`src/rtl/tdc_readout.sv`:
```
// TDC result FIFO with a byte-serial readout driven by an asynchronous host read strobe.
// Each 16-bit word is read high byte first; a read on an empty FIFO returns 8'hFF.
module tdc_readout #(
    parameter int unsigned DEPTH = 8
) (
    input  logic                     clk,
    input  logic                     rst_n,
    input  logic                     ena,
    input  logic                     clr,
    input  logic                     meas_valid,
    input  logic [15:0]              meas_data,
    input  logic                     rd_req,
    output logic [7:0]               byte_out,
    output logic                     byte_valid,
    output logic                     fifo_empty,
    output logic                     fifo_full,
    output logic                     overflow,
    output logic [$clog2(DEPTH):0]   count
);

    localparam int unsigned AW = $clog2(DEPTH);
    localparam int unsigned CW = AW + 1;
    localparam logic [CW-1:0] FULL_CNT = CW'(DEPTH);

    typedef enum logic [0:0] {
        IDLE    = 1'b0,
        LO_PEND = 1'b1
    } state_t;

    logic [15:0]   mem [DEPTH];
    logic [AW-1:0] wr_ptr;
    logic [AW-1:0] rd_ptr;
    logic [15:0]   head;
    logic [CW-1:0] count_nxt;
    logic [2:0]    sync;
    logic          rd_event;
    logic          push_req;
    logic          do_push;
    logic          do_pop;
    logic [7:0]    hold_lo;
    state_t        state;

    // sync[0] and sync[1] are the synchroniser pair; sync[2] is the edge-detect history
    assign rd_event = sync[1] & ~sync[2];
    assign head     = mem[rd_ptr];

    always_comb begin
        push_req  = meas_valid & ena & ~clr;
        do_pop    = ~clr & rd_event & (state == IDLE) & ~fifo_empty;
        // a full FIFO still accepts a word when the head leaves in the same cycle
        do_push   = push_req & (~fifo_full | do_pop);
        count_nxt = count;
        if (clr) begin
            count_nxt = '0;
        end else begin
            case ({do_push, do_pop})
                2'b10:   count_nxt = count + 1'b1;
                2'b01:   count_nxt = count - 1'b1;
                default: count_nxt = count;
            endcase
        end
    end

    always_ff @(posedge clk) begin
        if (!rst_n) begin
            sync <= '0;
        end else begin
            sync <= {sync[1:0], rd_req};
        end
    end

    always_ff @(posedge clk) begin
        if (do_push && rst_n) begin
            mem[wr_ptr] <= meas_data;
        end
    end

    always_ff @(posedge clk) begin
        if (!rst_n) begin
            wr_ptr     <= '0;
            rd_ptr     <= '0;
            count      <= '0;
            fifo_empty <= 1'b1;
            fifo_full  <= 1'b0;
            overflow   <= 1'b0;
        end else begin
            if (clr) begin
                wr_ptr   <= '0;
                rd_ptr   <= '0;
                overflow <= 1'b0;
            end else begin
                if (do_push) begin
                    wr_ptr <= wr_ptr + 1'b1;
                end
                if (do_pop) begin
                    rd_ptr <= rd_ptr + 1'b1;
                end
                if (push_req && fifo_full && !do_pop) begin
                    overflow <= 1'b1;
                end
            end
            count      <= count_nxt;
            fifo_empty <= (count_nxt == '0);
            fifo_full  <= (count_nxt == FULL_CNT);
        end
    end

    // only the low byte of a popped word needs holding; the high byte goes straight out
    always_ff @(posedge clk) begin
        if (!rst_n) begin
            state      <= IDLE;
            hold_lo    <= '0;
            byte_out   <= '0;
            byte_valid <= 1'b0;
        end else begin
            byte_valid <= 1'b0;
            if (clr) begin
                state <= IDLE;
            end else if (rd_event) begin
                byte_valid <= 1'b1;
                case (state)
                    IDLE: begin
                        if (!fifo_empty) begin
                            hold_lo  <= head[7:0];
                            byte_out <= head[15:8];
                            state    <= LO_PEND;
                        end else begin
                            byte_out <= '1;
                        end
                    end
                    LO_PEND: begin
                        byte_out <= hold_lo;
                        state    <= IDLE;
                    end
                    default: state <= IDLE;
                endcase
            end
        end
    end

endmodule
```
`config.mk`:
```
export PLATFORM = asap7
export DESIGN_NAME = tdc_readout
export DESIGN_NICKNAME = d
export VERILOG_FILES = /design/src/rtl/tdc_readout.sv
export SDC_FILE = /design/constraint.sdc
export NUM_CORES = 1
export LEC_CHECK = 0
export ABC_AREA = 1
export BUFFER_PORTS_ARGS = -buffer_cell BUFx4_ASAP7_75t_R
export CAP_MARGIN = 20
export CORE_MARGIN = 2
export CORE_UTILIZATION = 30
export CORNER = BC
export CTS_BUF_LIST = BUFx8_ASAP7_75t_R
export DETAILED_ROUTE_END_ITERATION = 10
export PLACE_DENSITY_LB_ADDON = 0.05
export SYNTH_ARGS = -nofsm -noshare
export SYNTH_HDL_FRONTEND = slang
export SYNTH_SLANG_ARGS = --single-unit
```
`constraint.sdc`:
```
# times in ps, capacitances in fF
create_clock -name clk -period 305 [get_ports clk]
set_clock_uncertainty 20 [all_clocks]
set_input_delay 45.75 -clock clk [delete_from_list [all_inputs] [get_ports clk]]
set_output_delay 45.75 -clock clk [all_outputs]
set_load 1 [all_outputs]
```
==> run summary, run 1 <==
The flow ran to the end, and the final reports show no timing, DRC or antenna violations. Subtracting the final worst setup slack from the clock period gives 250 ps. The logs give 3.86 mm for the global-route wire length before repair and 141 for the number of design-rule violations left by the first detailed-router iteration.

Ratio of routed vias to standard cells: 6.82. The run gives 0 as the final routed DRC violation total. For the number of global-route vias before repair, the log shows 6,731.

Of the total synthesized cell area, the portion taken by AND, OR, NAND and NOR gates is 19.4%. The detailed router put a total of 1.18 mm of wire on M2. The ratio of final minimum period to clock period is 82.1%.

The worst setup path category was flip-flop to flip-flop. The area added between synthesis and finish works out to 11.7%. For this design, the sink count on the clock tree is 165. Summed over all nets, wire length on M4 after detailed routing comes to 123 um. Maximum fanout along the worst path: 12. Averaged over all synthesized cells, the footprint is 0.129 sq um.

Input and output buffers added on the ports amount to 37. The run gives 70 as the floorplan row count. The startpoint identified for the worst register-to-register timing path is sync[1]. The capture instance of the worst register-to-register path was mem[1][12].

The combinational group share of total power was 9.4%. The vertical die dimension was 23.1 um; the fraction of power consumed by the clock network was 37.9%. The actual transition at the worst max-transition pin is 124 ps, and the post-synthesis xor/xnor area fraction is 0.146%.

The worst setup path is captured at a flip-flop. Once the clock tree was built, the setup fixing pass inserted 0 buffers. The maximum resistive drop on vdd came out at 3490 uV. For this run, the total global-route usage over all layers was measured as 5.83%. The logs give 0 for the diode insertion count for antenna repair and 110 sq um for the total standard cell area after synthesis. The total negative setup slack is 0 ps. The synthesized netlist devotes 29.4% of its cell area to compound gates. Clock root buffer: BUFx8_ASAP7_75t_R.

For this design the top-level I/O count stands at 38. The analysis attributes to cell leakage a power of 86.3 nW. The largest family of logic cells by synthesized area is compound AO/OA/AOI/OAI gates. Net switching is 24.8% of the power. For the detailed-routing iteration count for the pre-antenna-repair pass, the log shows 3. In the final design database the tool counted 928 nets. The initial utilization of the core area, before any placement, comes to 30.5%. The tool flagged a number of max-cap violations equal to 0. Clock-pin slew was measured on the worst setup and hold paths at 14 ps.

Of the synthesized area, sequential elements account for 43.8%. Internal power comes to 1.25 mW. For the count of warnings emitted by yosys, the log shows 1. At the worst endpoint, the arrival time is 272 ps.

TritonCTS built the clock tree. The tools report the overall overflow remaining after global route as 0. The tools report the endpoint with the worst hold slack as mem[3][15]. Of the cells placed in the final design, the portion with a size suffix greater than 1 is 31.7%. The maximum number of pins on one net before global-route repair was 59; the hold violation count in the final report was 0. The die covers 535 sq um.

The CTS buffer count is 17, and the horizontal extent of the die is 23.1 um. Once detail routing completed, the nets flagged for antenna violations numbered 0. The power density over the cells was 13,500 mW/mm^2; the clock latency on the worst-skew pair was 50 ps. The worst-case reg-to-reg path depth came out at 9. Routed length on M3: 1.20 mm. The logs give 0.531 for the weighted congestion at the end of routability-driven global placement and 4.00 GHz for the maximum frequency from static timing analysis. In the synthesized netlist, the number of instances is 852. The post-synthesis cell type count came out at 27. Setup repair after global routing left no endpoint under its margin. The required time of the critical path came out at 326 ps. The tightest min-delay check is of the input port to flip-flop type. Startpoint type of the worst setup path: a flip-flop. For the number of pins exceeding their max-slew limit in the final report, the log shows 0. Setup violations remaining at the end of the flow were counted as 0. For this block, the routed nets add up to 2.56 mm of wire.

The run gives 1.66 mW as the overall power. Summing the areas of all fa, ha and maj instances in the mapped netlist gives 0.186% of the synthesized area. After floorplanning, the core was sized to cover 360 sq um. After detailed routing, the average wire length per cell comes to 2.42 um. The routed layout has 7,219 vias. The number of H-tree branching levels is 4.

Registers are responsible for 52.7% of the overall power. The longest clock path from root to sink contains 2 buffers. Net switching power: 410 uW.

Along the worst hold path, the cell count comes to 2. For flop-to-flop paths, the worst setup slack is 55 ps. Counting every net in the synthesized netlist gives 875. The flip-flop and latch count after synthesis is 165, and the worst relative slew slack is 61.2%.

The worst hold path begins at meas_data[15]. Once detailed placement completed, the half-perimeter wirelength came to 1.75 mm.
-- sequential cells by signal, summed over array words and instances (netlist names), 3 cells and up, named ones only --
name / count
count: 4
rd_ptr: 3
wr_ptr: 3
hold_lo: 8
mem: 128
sync: 3
byte_out: 8
-- synth_stat cells --
library cell | count | area, sq um
AND2x2_ASAP7_75t_R | 6 | 0.525
AND3x1_ASAP7_75t_R | 13 | 1.14
AND3x4_ASAP7_75t_R | 1 | 0.204
AO21x1_ASAP7_75t_R | 147 | 12.9
AO21x2_ASAP7_75t_R | 1 | 0.102
AOI211x1_ASAP7_75t_R | 3 | 0.525
AOI21x1_ASAP7_75t_R | 19 | 2.22
AOI22x1_ASAP7_75t_R | 4 | 0.583
BUFx2_ASAP7_75t_R | 34 | 2.48
BUFx3_ASAP7_75t_R | 12 | 1.05
BUFx6f_ASAP7_75t_R | 7 | 1.02
DFFHQNx1_ASAP7_75t_R | 165 | 48.1
FAx1_ASAP7_75t_R | 1 | 0.204
INVx1_ASAP7_75t_R | 73 | 3.19
INVx4_ASAP7_75t_R | 1 | 0.0875
NAND2x1_ASAP7_75t_R | 137 | 12.0
NAND2x2_ASAP7_75t_R | 10 | 1.46
NAND3x1_ASAP7_75t_R | 3 | 0.481
NOR2x1_ASAP7_75t_R | 55 | 4.81
NOR2x2_ASAP7_75t_R | 1 | 0.146
NOR3x1_ASAP7_75t_R | 1 | 0.160
NOR3x2_ASAP7_75t_R | 1 | 0.292
OA211x2_ASAP7_75t_R | 6 | 0.700
OA21x2_ASAP7_75t_R | 143 | 14.6
OAI21x1_ASAP7_75t_R | 6 | 0.700
OR2x2_ASAP7_75t_R | 1 | 0.0875
XOR2x2_ASAP7_75t_R | 1 | 0.160
-- power by group through the flow --
stage | registers (mW) | logic [mW] | clock network, mW
floorplan | 0.899 | 0.117 | 0
CTS | 0.873 | 0.157 | 0.638
finish | 0.873 | 0.156 | 0.627
global placement | 0.902 | 0.152 | 0
global route | 0.873 | 0.164 | 0.661
detailed placement | 0.901 | 0.152 | 0
-- through the flow --
step                instance area, sq um  cells  setup slack [ps]  hold slack [ps]  utilization [%]
floorplan                            110    852              48.5             12.8                -
detailed placement                   117   1009              32.1             14.0             32.5
global route                         123   1058              42.9             1.48             34.1
CTS                                  123   1058              54.2            0.608             34.1
global placement                     117   1009              30.9             14.2             32.5
finish                               123   1058              54.7             4.92             34.1
-- layout by cell type (no fill, tap or decap), types with 17 or more instances in the layout --
master                instances
NOR2x1_ASAP7_75t_R           55
NAND2x1_ASAP7_75t_R         137
BUFx8_ASAP7_75t_R            19
BUFx4_ASAP7_75t_R            37
AO21x1_ASAP7_75t_R          147
BUFx2_ASAP7_75t_R            17
BUFx6f_ASAP7_75t_R           18
INVx1_ASAP7_75t_R            73
AOI21x1_ASAP7_75t_R          19
DFFHQNx1_ASAP7_75t_R        165
OA21x2_ASAP7_75t_R          143
-- worst max-delay path: stages (launching register included) --
cell and delay, ps:
DFFHQNx1_ASAP7_75t_R 52, NOR3x2_ASAP7_75t_R 24, NAND2x2_ASAP7_75t_R 11, AO21x2_ASAP7_75t_R 21, NOR2x2_ASAP7_75t_R 14, NAND2x2_ASAP7_75t_R 13, INVx4_ASAP7_75t_R 11, NAND2x2_ASAP7_75t_R 26
BUFx6f_ASAP7_75t_R 25, OA21x2_ASAP7_75t_R 17
-- area by class of cell --
type,instances,area (sq um)
sequential,165,48.1
timing repair buffer,87,8.95
multi-input combinational,560,53.9
fill,1706,238
clock inverter,13,1.01
inverter,74,3.30
clock buffer,19,3.32
tap,140,4.08
-- logic make-up (layout without fill, tap and decap cells) --
| family | after synthesis | in the layout |
|---|---|---|
| AO/OA/AOI/OAI | 329 | 329 |
| adder cells (fa/ha/maj) | 1 | 1 |
| buffers and inverters | 127 | 193 |
| XOR/XNOR | 1 | 1 |
| AND/OR/NAND/NOR | 229 | 229 |
| flip-flops | 165 | 165 |
-- metal layers --
metal / vias to the layer above / part of all wire (%) / global-route usage, %
M1: 2904 / - / -
M2: 4083 / 46 / 14.2
M3: 196 / 47 / 11.3
M4: 36 / 4.8 / 1.41
M5: 0 / 1.8 / 1.41
M6: 0 / 0 / 0
M7: - / 0 / 0
-- worst max path at each step --
stage / endpoint / startpoint / depth (start not counted)
global placement: mem[2][10] / meas_valid / 11
global route: mem[1][12] / sync[1] / 9
detailed placement: mem[2][9] / clr / 10
CTS: mem[1][2] / sync[1] / 10
finish: mem[1][12] / sync[1] / 9
floorplan: mem[7][2] / clr / 11
-- repair_timing --
item,in CTS,in global routing
hold buffers,17,0
setup endpoints to repair,0,0
hold endpoints to repair,73,0
gates resized for setup,0,0
No activity file was read; power rests on OpenSTA's default activity.
==> run 2, diff against run 1 <==
clock period = 210 ps   (was 305 ps; I/O delays follow)
==> run 2 against run 1 <==
Effect of this change:
- the run now ends with negative setup slack unresolved
- global-route usage rose by 0.69 points
- power rose by 48%
- sequential share of layout area fell by 3.6 points
- sequential power rose by 45%
- first-iteration DRC count fell by 7.1%
- critical path depth rose by 1
- register-to-register slack got worse by 73 ps
- setup slack got worse by 73 ps
- routed wire length rose by 14%
- highest routed layer unchanged
==> run summary, run 2 (synthesis gave the netlist of run 1 again) <==
The run finished, with violations left. The final reports fail on negative setup slack. The run gives 0 (unchanged) as the number of pins exceeding their max-slew limit in the final report. The vertical die dimension was 23.1 um (unchanged). The power density over the cells works out to 18,100 mW/mm^2 (was 13,500 mW/mm^2). The capturing element type of the critical path is a flip-flop (unchanged). The worst-case reg-to-reg path depth is 10 (was 9).

The logs give 1,014 (was 928) for the number of nets in the finished design and 72.0% (was 61.2%) for the worst relative slew slack. The clock latency on the worst-skew pair was 50 ps (about the same). Capture instance of the worst register-to-register path: mem[6][10] (was mem[1][12]). The final routed DRC violation total was 0 (unchanged); the weighted congestion at the end of routability-driven global placement was 0.545 (was 0.531).

For the maximum resistive drop on vdd, the log shows 5710 uV (was 3490 uV). The run gives 70 (unchanged) as the floorplan row count. The clock root buffer was BUFx8_ASAP7_75t_R (unchanged). The most common cell after layout, fill and taps aside was DFFHQNx1_ASAP7_75t_R (unchanged).

The path class of the lowest-slack min-delay path was input port to flip-flop (unchanged). The register ranked first by flip-flop count is mem (unchanged). The routed length per placed instance is 2.54 um (was 2.42 um).

Share of layout cells above drive strength 1: 42.7% (was 31.7%). Crit-path cells: INVx2, NOR3x2, NAND2x2, AO21x2, INVx2, AND3x4, NAND2x2, BUFx6f, NAND2x1, OA21x2 (was NOR3x2, NAND2x2, AO21x2, NOR2x2, NAND2x2, INVx4, NAND2x2, BUFx6f, OA21x2). The tools report the count of clock tree sinks as 165 (unchanged). The overall overflow remaining after global route is 0 (unchanged), and the area enclosed by the die boundary is 535 sq um (unchanged). The actual transition at the worst max-transition pin was 89.7 ps (was 124 ps).

The startpoint of the most critical hold path is meas_data[7] (was meas_data[15]). The clock-pin slew of the registers on the worst-case setup and hold paths was 14 ps (about the same); the number of global-route vias before repair was 7,197 (was 6,731). The ratio of routed vias to standard cells was 6.79 (was 6.82).

Endpoint with the worst hold slack: mem[0][7] (was mem[3][15]). The hold violation count in the final report is 0 (unchanged). The run gives 7,763 (was 7,219) as the number of vias after detailed routing. For the static leakage, the log shows 104 nW (was 86.3 nW).

The logs give 1,144 (was 1,058) for the count of non-filler cells in the finished layout and 4 (was 3) for the detailed-routing iteration count for the pre-antenna-repair pass. The worst setup path category is flip-flop to flip-flop (unchanged). For the overall track demand over capacity in global routing, the log shows 6.52% (was 5.83%). The area added between synthesis and finish was 23.2% (was 11.7%). The delay of the slowest cell on the worst path is 40 ps (was 52 ps). The startpoint of the most critical register-to-register path was sync[2] (was sync[1]). The post-layout instance area came out at 135 sq um (was 123 sq um). TritonCTS built the clock tree. For the cell count after placement, the log shows 1,046 (was 1,009).

The number of port buffers was 37 (unchanged). The flip-flop count of the largest register, all copies and words added was 128 (unchanged); the remaining antenna violation count after routing was 0 (unchanged). For the final setup violation count, the log shows 137 (was 0). The logs give 17 (unchanged) for the CTS buffer count and 121 sq um (was 117 sq um) for the total cell area at the placement stage.

The total wire length is 2.91 mm (was 2.56 mm), and the routed length on M3 is 1.34 mm (was 1.20 mm). The required time of the critical path is 232 ps (was 326 ps). The count of maximum capacitance violations was 0 (unchanged).

The horizontal extent of the die was 23.1 um (unchanged); the maximum number of pins on one net before global-route repair was 31 (was 59). The effective utilization at floorplan is 30.5% (unchanged), and the number of design-rule violations left by the first detailed-router iteration is 131 (was 141). The global-route wire length before repair was 4.27 mm (was 3.86 mm); the M2 wire length was 1.36 mm (was 1.18 mm). The placeable core region is 360 sq um (unchanged), and the overall power is 2.45 mW (was 1.66 mW). Commonest cells after routing, fill and taps aside: DFFHQNx1_ASAP7_75t_R, AO21x1_ASAP7_75t_R, OA21x2_ASAP7_75t_R, NAND2x1_ASAP7_75t_R, INVx1_ASAP7_75t_R (unchanged).

The instance count along the most critical hold path was 5 (was 2). The run gives -19 ps (was 55 ps) as the slack of the worst reg-to-reg path. The number of top-level design ports is 38 (unchanged). The maximum fanout along the worst path was 6 (was 12); the total half-perimeter wirelength after legalization and detailed placement was 1.82 mm (was 1.75 mm).

Leading registers by flop count: mem x128, byte_out x8, hold_lo x8 (unchanged). The startpoint type of the worst setup path is a flip-flop (unchanged). The run gives 1,765 (was 1,706) as the number of fillers in the final layout. For the number of H-tree branching levels, the log shows 4 (unchanged). The cell type of the slowest stage on the worst timing path was DFFHQNx1_ASAP7_75t_R (unchanged). The tools report the critical path data arrival time as 251 ps (was 272 ps).

Diode insertion count for antenna repair: 0 (unchanged). The M4 wire length was 140 um (was 123 um); the maximum frequency from static timing analysis was 4.38 GHz (was 4.00 GHz). For the number of buffers on the longest clock path, the log shows 2 (unchanged).

Setup repair after global routing could not meet its margin everywhere. Shortest clock period the worst path allows after layout: 229 ps (was 250 ps). The slack of the critical path is -18.5 ps (was 54.7 ps). Ratio of final minimum period to clock period: 109% (was 82.1%).
[run 2: critical path: cells and delay by family, from the launching register on]
| family | cells | cell delay, ps |
|---|---|---|
| AND/OR/NAND/NOR | 5 | 75 |
| flip-flops | 1 | 40 |
| AO/OA/AOI/OAI | 2 | 39 |
| buffers and inverters | 3 | 39 |
[run 2: cell type report]
type | count | area [sq um] | area share [%]
tap | 140 | 4.08 | 3.02
clock buffer | 18 | 3.15 | 2.33
inverter | 74 | 3.37 | 2.49
timing repair buffer | 173 | 18.6 | 13.7
clock inverter | 14 | 1.27 | 0.937
multi-input combinational | 560 | 56.7 | 41.9
sequential | 165 | 48.1 | 35.6
[run 2: what timing repair did]
action                                  4_1_cts  5_1_grt
cloned                                       15        4
endpoints found under the setup margin      134      152
resized for setup                            46       72
pin swaps                                    16       35
hold buffers                                 37        0
setup buffers                                 7        4
hold endpoints to repair                    116        0
[run 2: layer usage]
metal	vias up	part of all wire, %	GRT usage [%]
M7	-	0	0
M6	0	0	0
M5	0	2.3	1.53
M4	42	4.8	1.49
M3	262	46	12.4
M2	4384	47	16.3
M1	3075	-	-
[run 2: worst max-delay path by stage]
stage | to | slack [ps] | startpoint
2_1_floorplan | mem[5][3] | -34 | sync[1]
3_3_place_gp | mem[6][5] | -28 | meas_valid
3_5_place_dp | fifo_full | -28 | clr
4_1_cts | mem[1][4] | -14 | sync[2]
5_1_grt | fifo_empty | -22 | sync[2]
6_report | mem[6][10] | -19 | sync[2]
[run 2: power breakdown]
part | total, mW | switching [mW] | internal [mW] | leakage (nW)
registers | 1.27 | 0.0268 | 1.24 | 23.2
logic | 0.249 | 0.104 | 0.145 | 77.5
clock network | 0.928 | 0.499 | 0.429 | 3.70
[run 2: per-stage QoR]
stage                     utilization (%)  hold WS, ps  setup TNS, ps  setup WS (ps)
after floorplan                         -         12.0          -4102          -34.2
after global placement               33.6         16.7          -2857          -28.2
after detailed placement             33.6         16.5          -2826          -28.3
after CTS                            36.4         2.25          -1492          -14.4
after global routing                 37.6         4.51          -2468          -22.2
final                                37.6         7.01          -1671          -18.5
==> run 3, diff against run 2 <==
CORE_UTILIZATION = 35   (was 30)
GPL_TIMING_DRIVEN = 1   (was unset)
==> run 3 against run 2 <==
Effect of this change:
- critical endpoint is now byte_out[6]
- sequential power barely moved
- final cell count fell by 1.4%
- the run still ends with negative setup slack unresolved
- sequential share of layout area rose by 0.38 points
- count of clock-buffer cells in the layout did not move
- critical path depth fell by 3
- setup slack got worse by 2.8 ps
- core utilization rose by 5.6 points
- largest cell class unchanged
- sequential cell count did not move
- register-to-register slack got worse by 3 ps
==> run summary, run 3 (synthesis gave the netlist of run 1 again) <==
The run finished, with violations left. Violations in the final reports: negative setup slack (unchanged). The startpoint of the most critical hold path was rst_n (was meas_data[7]).

Path class of the lowest-slack min-delay path: input port to flip-flop (unchanged). The number of vias after detailed routing is 7,767 (was 7,763), and the diode insertion count for antenna repair is 0 (unchanged). Endpoint with the worst hold slack: fifo_empty (was mem[0][7]).

Post-placement setup slack: -27.4 ps (was -28.3 ps). The run gives 256 ps (was 251 ps) as the critical path data arrival time. The tools report the post-layout instance area as 134 sq um (was 135 sq um). The run gives 5930 uV (was 5710 uV) as the maximum resistive drop on vdd. The number of port buffers was 37 (unchanged). The global-route wire length before repair is 4.04 mm (was 4.27 mm). The worst setup path category was flip-flop to flip-flop (unchanged). The vertical die dimension was 21.7 um (was 23.1 um); the power density over the cells was 18,200 mW/mm^2 (was 18,100 mW/mm^2). The total half-perimeter wirelength after legalization and detailed placement is 1.71 mm (was 1.82 mm), and the number of global-route vias before repair is 7,108 (was 7,197). The horizontal extent of the die works out to 21.7 um (was 23.1 um).

The total wire length is 2.71 mm (was 2.91 mm). The run gives 0 (unchanged) as the remaining antenna violation count after routing. Capturing element type of the critical path: a flip-flop (unchanged). The count of maximum capacitance violations was 0 (unchanged). The most common cell after layout, fill and taps aside was DFFHQNx1_ASAP7_75t_R (unchanged).

The tools report the total cell area at the placement stage as 120 sq um (was 121 sq um). TritonCTS built the clock tree. For the number of pins exceeding their max-slew limit in the final report, the log shows 0 (unchanged). The final routed DRC violation total was 0 (unchanged).

For the area enclosed by the die boundary, the log shows 472 sq um (was 535 sq um). Leading registers by flop count: mem x128, byte_out x8, hold_lo x8 (unchanged). The maximum number of pins on one net before global-route repair was 41 (was 31); the overall track demand over capacity in global routing was 6.77% (was 6.52%). The number of buffers on the longest clock path is 2 (unchanged), and the area of combinational cells with multiple inputs is 56.4 sq um (was 56.7 sq um). The clock latency on the worst-skew pair is 50 ps (about the same), and the routed length per placed instance is 2.40 um (was 2.54 um).

The worst-case reg-to-reg path depth came out at 7 (was 10). Area added between synthesis and finish: 21.9% (was 23.2%). Register area: 48.1 sq um (unchanged). The detailed-routing iteration count for the pre-antenna-repair pass came out at 3 (was 4).

The capture instance of the worst register-to-register path is byte_out[6] (was mem[6][10]). The tools report the static leakage as 102 nW (was 104 nW). The delay of the slowest cell on the worst path was 52 ps (was 40 ps); the critical path buffer and inverter count was 1 (was 3). The cell type of the slowest stage on the worst timing path was DFFHQNx2_ASAP7_75t_R (was DFFHQNx1_ASAP7_75t_R). The effective utilization at floorplan was 35.5% (was 30.5%). The tools report the required time of the critical path as 234 ps (was 232 ps). The maximum frequency from static timing analysis was 4.32 GHz (was 4.38 GHz). For the number of design-rule violations left by the first detailed-router iteration, the log shows 101 (was 131).

The share of layout cells above drive strength 1 is 41.6% (was 42.7%), and the number of fillers in the final layout is 1,552 (was 1,765). The shortest clock period the worst path allows after layout works out to 231 ps (was 229 ps). Ratio of final minimum period to clock period: 110% (was 109%). Crit-path cells: BUFx10, AO21x1, AO21x1, AO21x1, NAND2x1, OA21x2, OA21x2 (was INVx2, NOR3x2, NAND2x2, AO21x2, INVx2, AND3x4, NAND2x2, BUFx6f, NAND2x1, OA21x2).

The logs give 165 (unchanged) for the count of clock tree sinks and -21 ps (was -19 ps) for the slack of the worst reg-to-reg path. The dominant delay contributor by cell family on the critical path was compound AO/OA/AOI/OAI gates (was simple AND/OR/NAND/NOR gates). The number of H-tree branching levels is 4 (unchanged), and the ratio of routed vias to standard cells is 6.89 (was 6.79). The run gives 0 (unchanged) as the overall overflow remaining after global route. The final setup violation count came out at 143 (was 137). The logs give 2.44 mW (was 2.45 mW) for the overall power and 310 sq um (was 360 sq um) for the placeable core region.

The flip-flop count of the largest register, all copies and words added works out to 128 (unchanged). Commonest cells after routing, fill and taps aside: DFFHQNx1_ASAP7_75t_R, AO21x1_ASAP7_75t_R, OA21x2_ASAP7_75t_R, NAND2x1_ASAP7_75t_R, INVx1_ASAP7_75t_R (unchanged). The tools report the clock root buffer as BUFx8_ASAP7_75t_R (unchanged).

The instance count along the most critical hold path is 4 (was 5). The hold violation count in the final report was 0 (unchanged). The slack of the critical path was -21.3 ps (was -18.5 ps). The library cell appearing most often on the critical path is AO21x1_ASAP7_75t_R. The actual transition at the worst max-transition pin was 96.3 ps (was 89.7 ps). The worst relative slew slack is 69.9% (was 72.0%), and the weighted congestion at the end of routability-driven global placement is 0.553 (was 0.545). The tools report the final worst hold slack as 6.06 ps (was 7.01 ps). Register ranked first by flip-flop count: mem (unchanged). The maximum fanout along the worst path works out to 40 (was 6).

The tools report the floorplan row count as 65 (was 70). Setup repair after global routing could not meet its margin everywhere. For the CTS buffer count, the log shows 17 (unchanged).

The number of top-level design ports was 38 (unchanged). The run gives 1,008 (was 1,014) as the number of nets in the finished design. The startpoint type of the worst setup path was a flip-flop (unchanged).

The clock-pin slew of the registers on the worst-case setup and hold paths works out to 16 ps (was 14 ps).
## run 3: changes by cell type in the layout (fill, tap and decap cells not counted), sizes merged
cell and delta:
INV -1, BUF -6, CKINVDC +1
## run 3: worst reg2reg max path: stages (launching register included)
cell and delay (ps):
DFFHQNx2_ASAP7_75t_R 52, BUFx10_ASAP7_75t_R 25, AO21x1_ASAP7_75t_R 52, AO21x1_ASAP7_75t_R 16, AO21x1_ASAP7_75t_R 18, NAND2x1_ASAP7_75t_R 9, OA21x2_ASAP7_75t_R 18, OA21x2_ASAP7_75t_R 15
## run 3: layer usage
| layer | track usage, % | wire [um] |
|---|---|---|
| M2 | 16.3 | 1190 |
| M3 | 13.6 | 1340 |
| M4 | 1.54 | 141 |
| M5 | 1.28 | 37 |
| M6 | 0 | 0 |
| M7 | 0 | 0 |
## run 3: layout make-up
cell class	count	area share, %
Multi-Input combinational cell	560	42.1
Sequential cell	165	36.0
Timing Repair Buffer	167	13.2
Tap cell	130	2.83
Inverter	74	2.50
Clock buffer	18	2.35
Clock inverter	14	1.10
## run 3: repair_timing
action	in CTS	in global routing
gates resized for setup	50	52
pin swaps	16	16
hold endpoints to repair	108	0
hold buffers	38	0
endpoints found under the setup margin	147	152
setup buffers	6	4
gates cloned	13	5
## run 3: power breakdown
| part | switching (mW) | leakage, nW | internal [mW] |
|---|---|---|---|
| Clock | 0.494 | 3.70 | 0.430 |
| Combinational | 0.102 | 75.5 | 0.143 |
| Sequential | 0.0261 | 23.2 | 1.24 |
## run 3: how the worst max path moves through the flow
stage                     slack, ps  cells past startpoint  startpoint     endpoint
after global placement          -27                     11  meas_valid   mem[0][10]
after CTS                       -18                      9     sync[1]   mem[4][10]
after floorplan                 -34                     10     sync[1]    mem[5][3]
after detailed placement        -27                     11  meas_valid   mem[4][10]
after global routing            -26                      9     sync[1]    mem[6][6]
final                           -21                      7   flip-flop  byte_out[6]
## run 3: metrics by stage
step	utilization (%)	TNS, ps	instances
after CTS	42.1	-1917	1119
after detailed placement	38.7	-2688	1030
after floorplan	-	-4102	852
after global routing	43.2	-3169	1128
after global placement	38.7	-2678	1030
final	43.2	-2198	1128
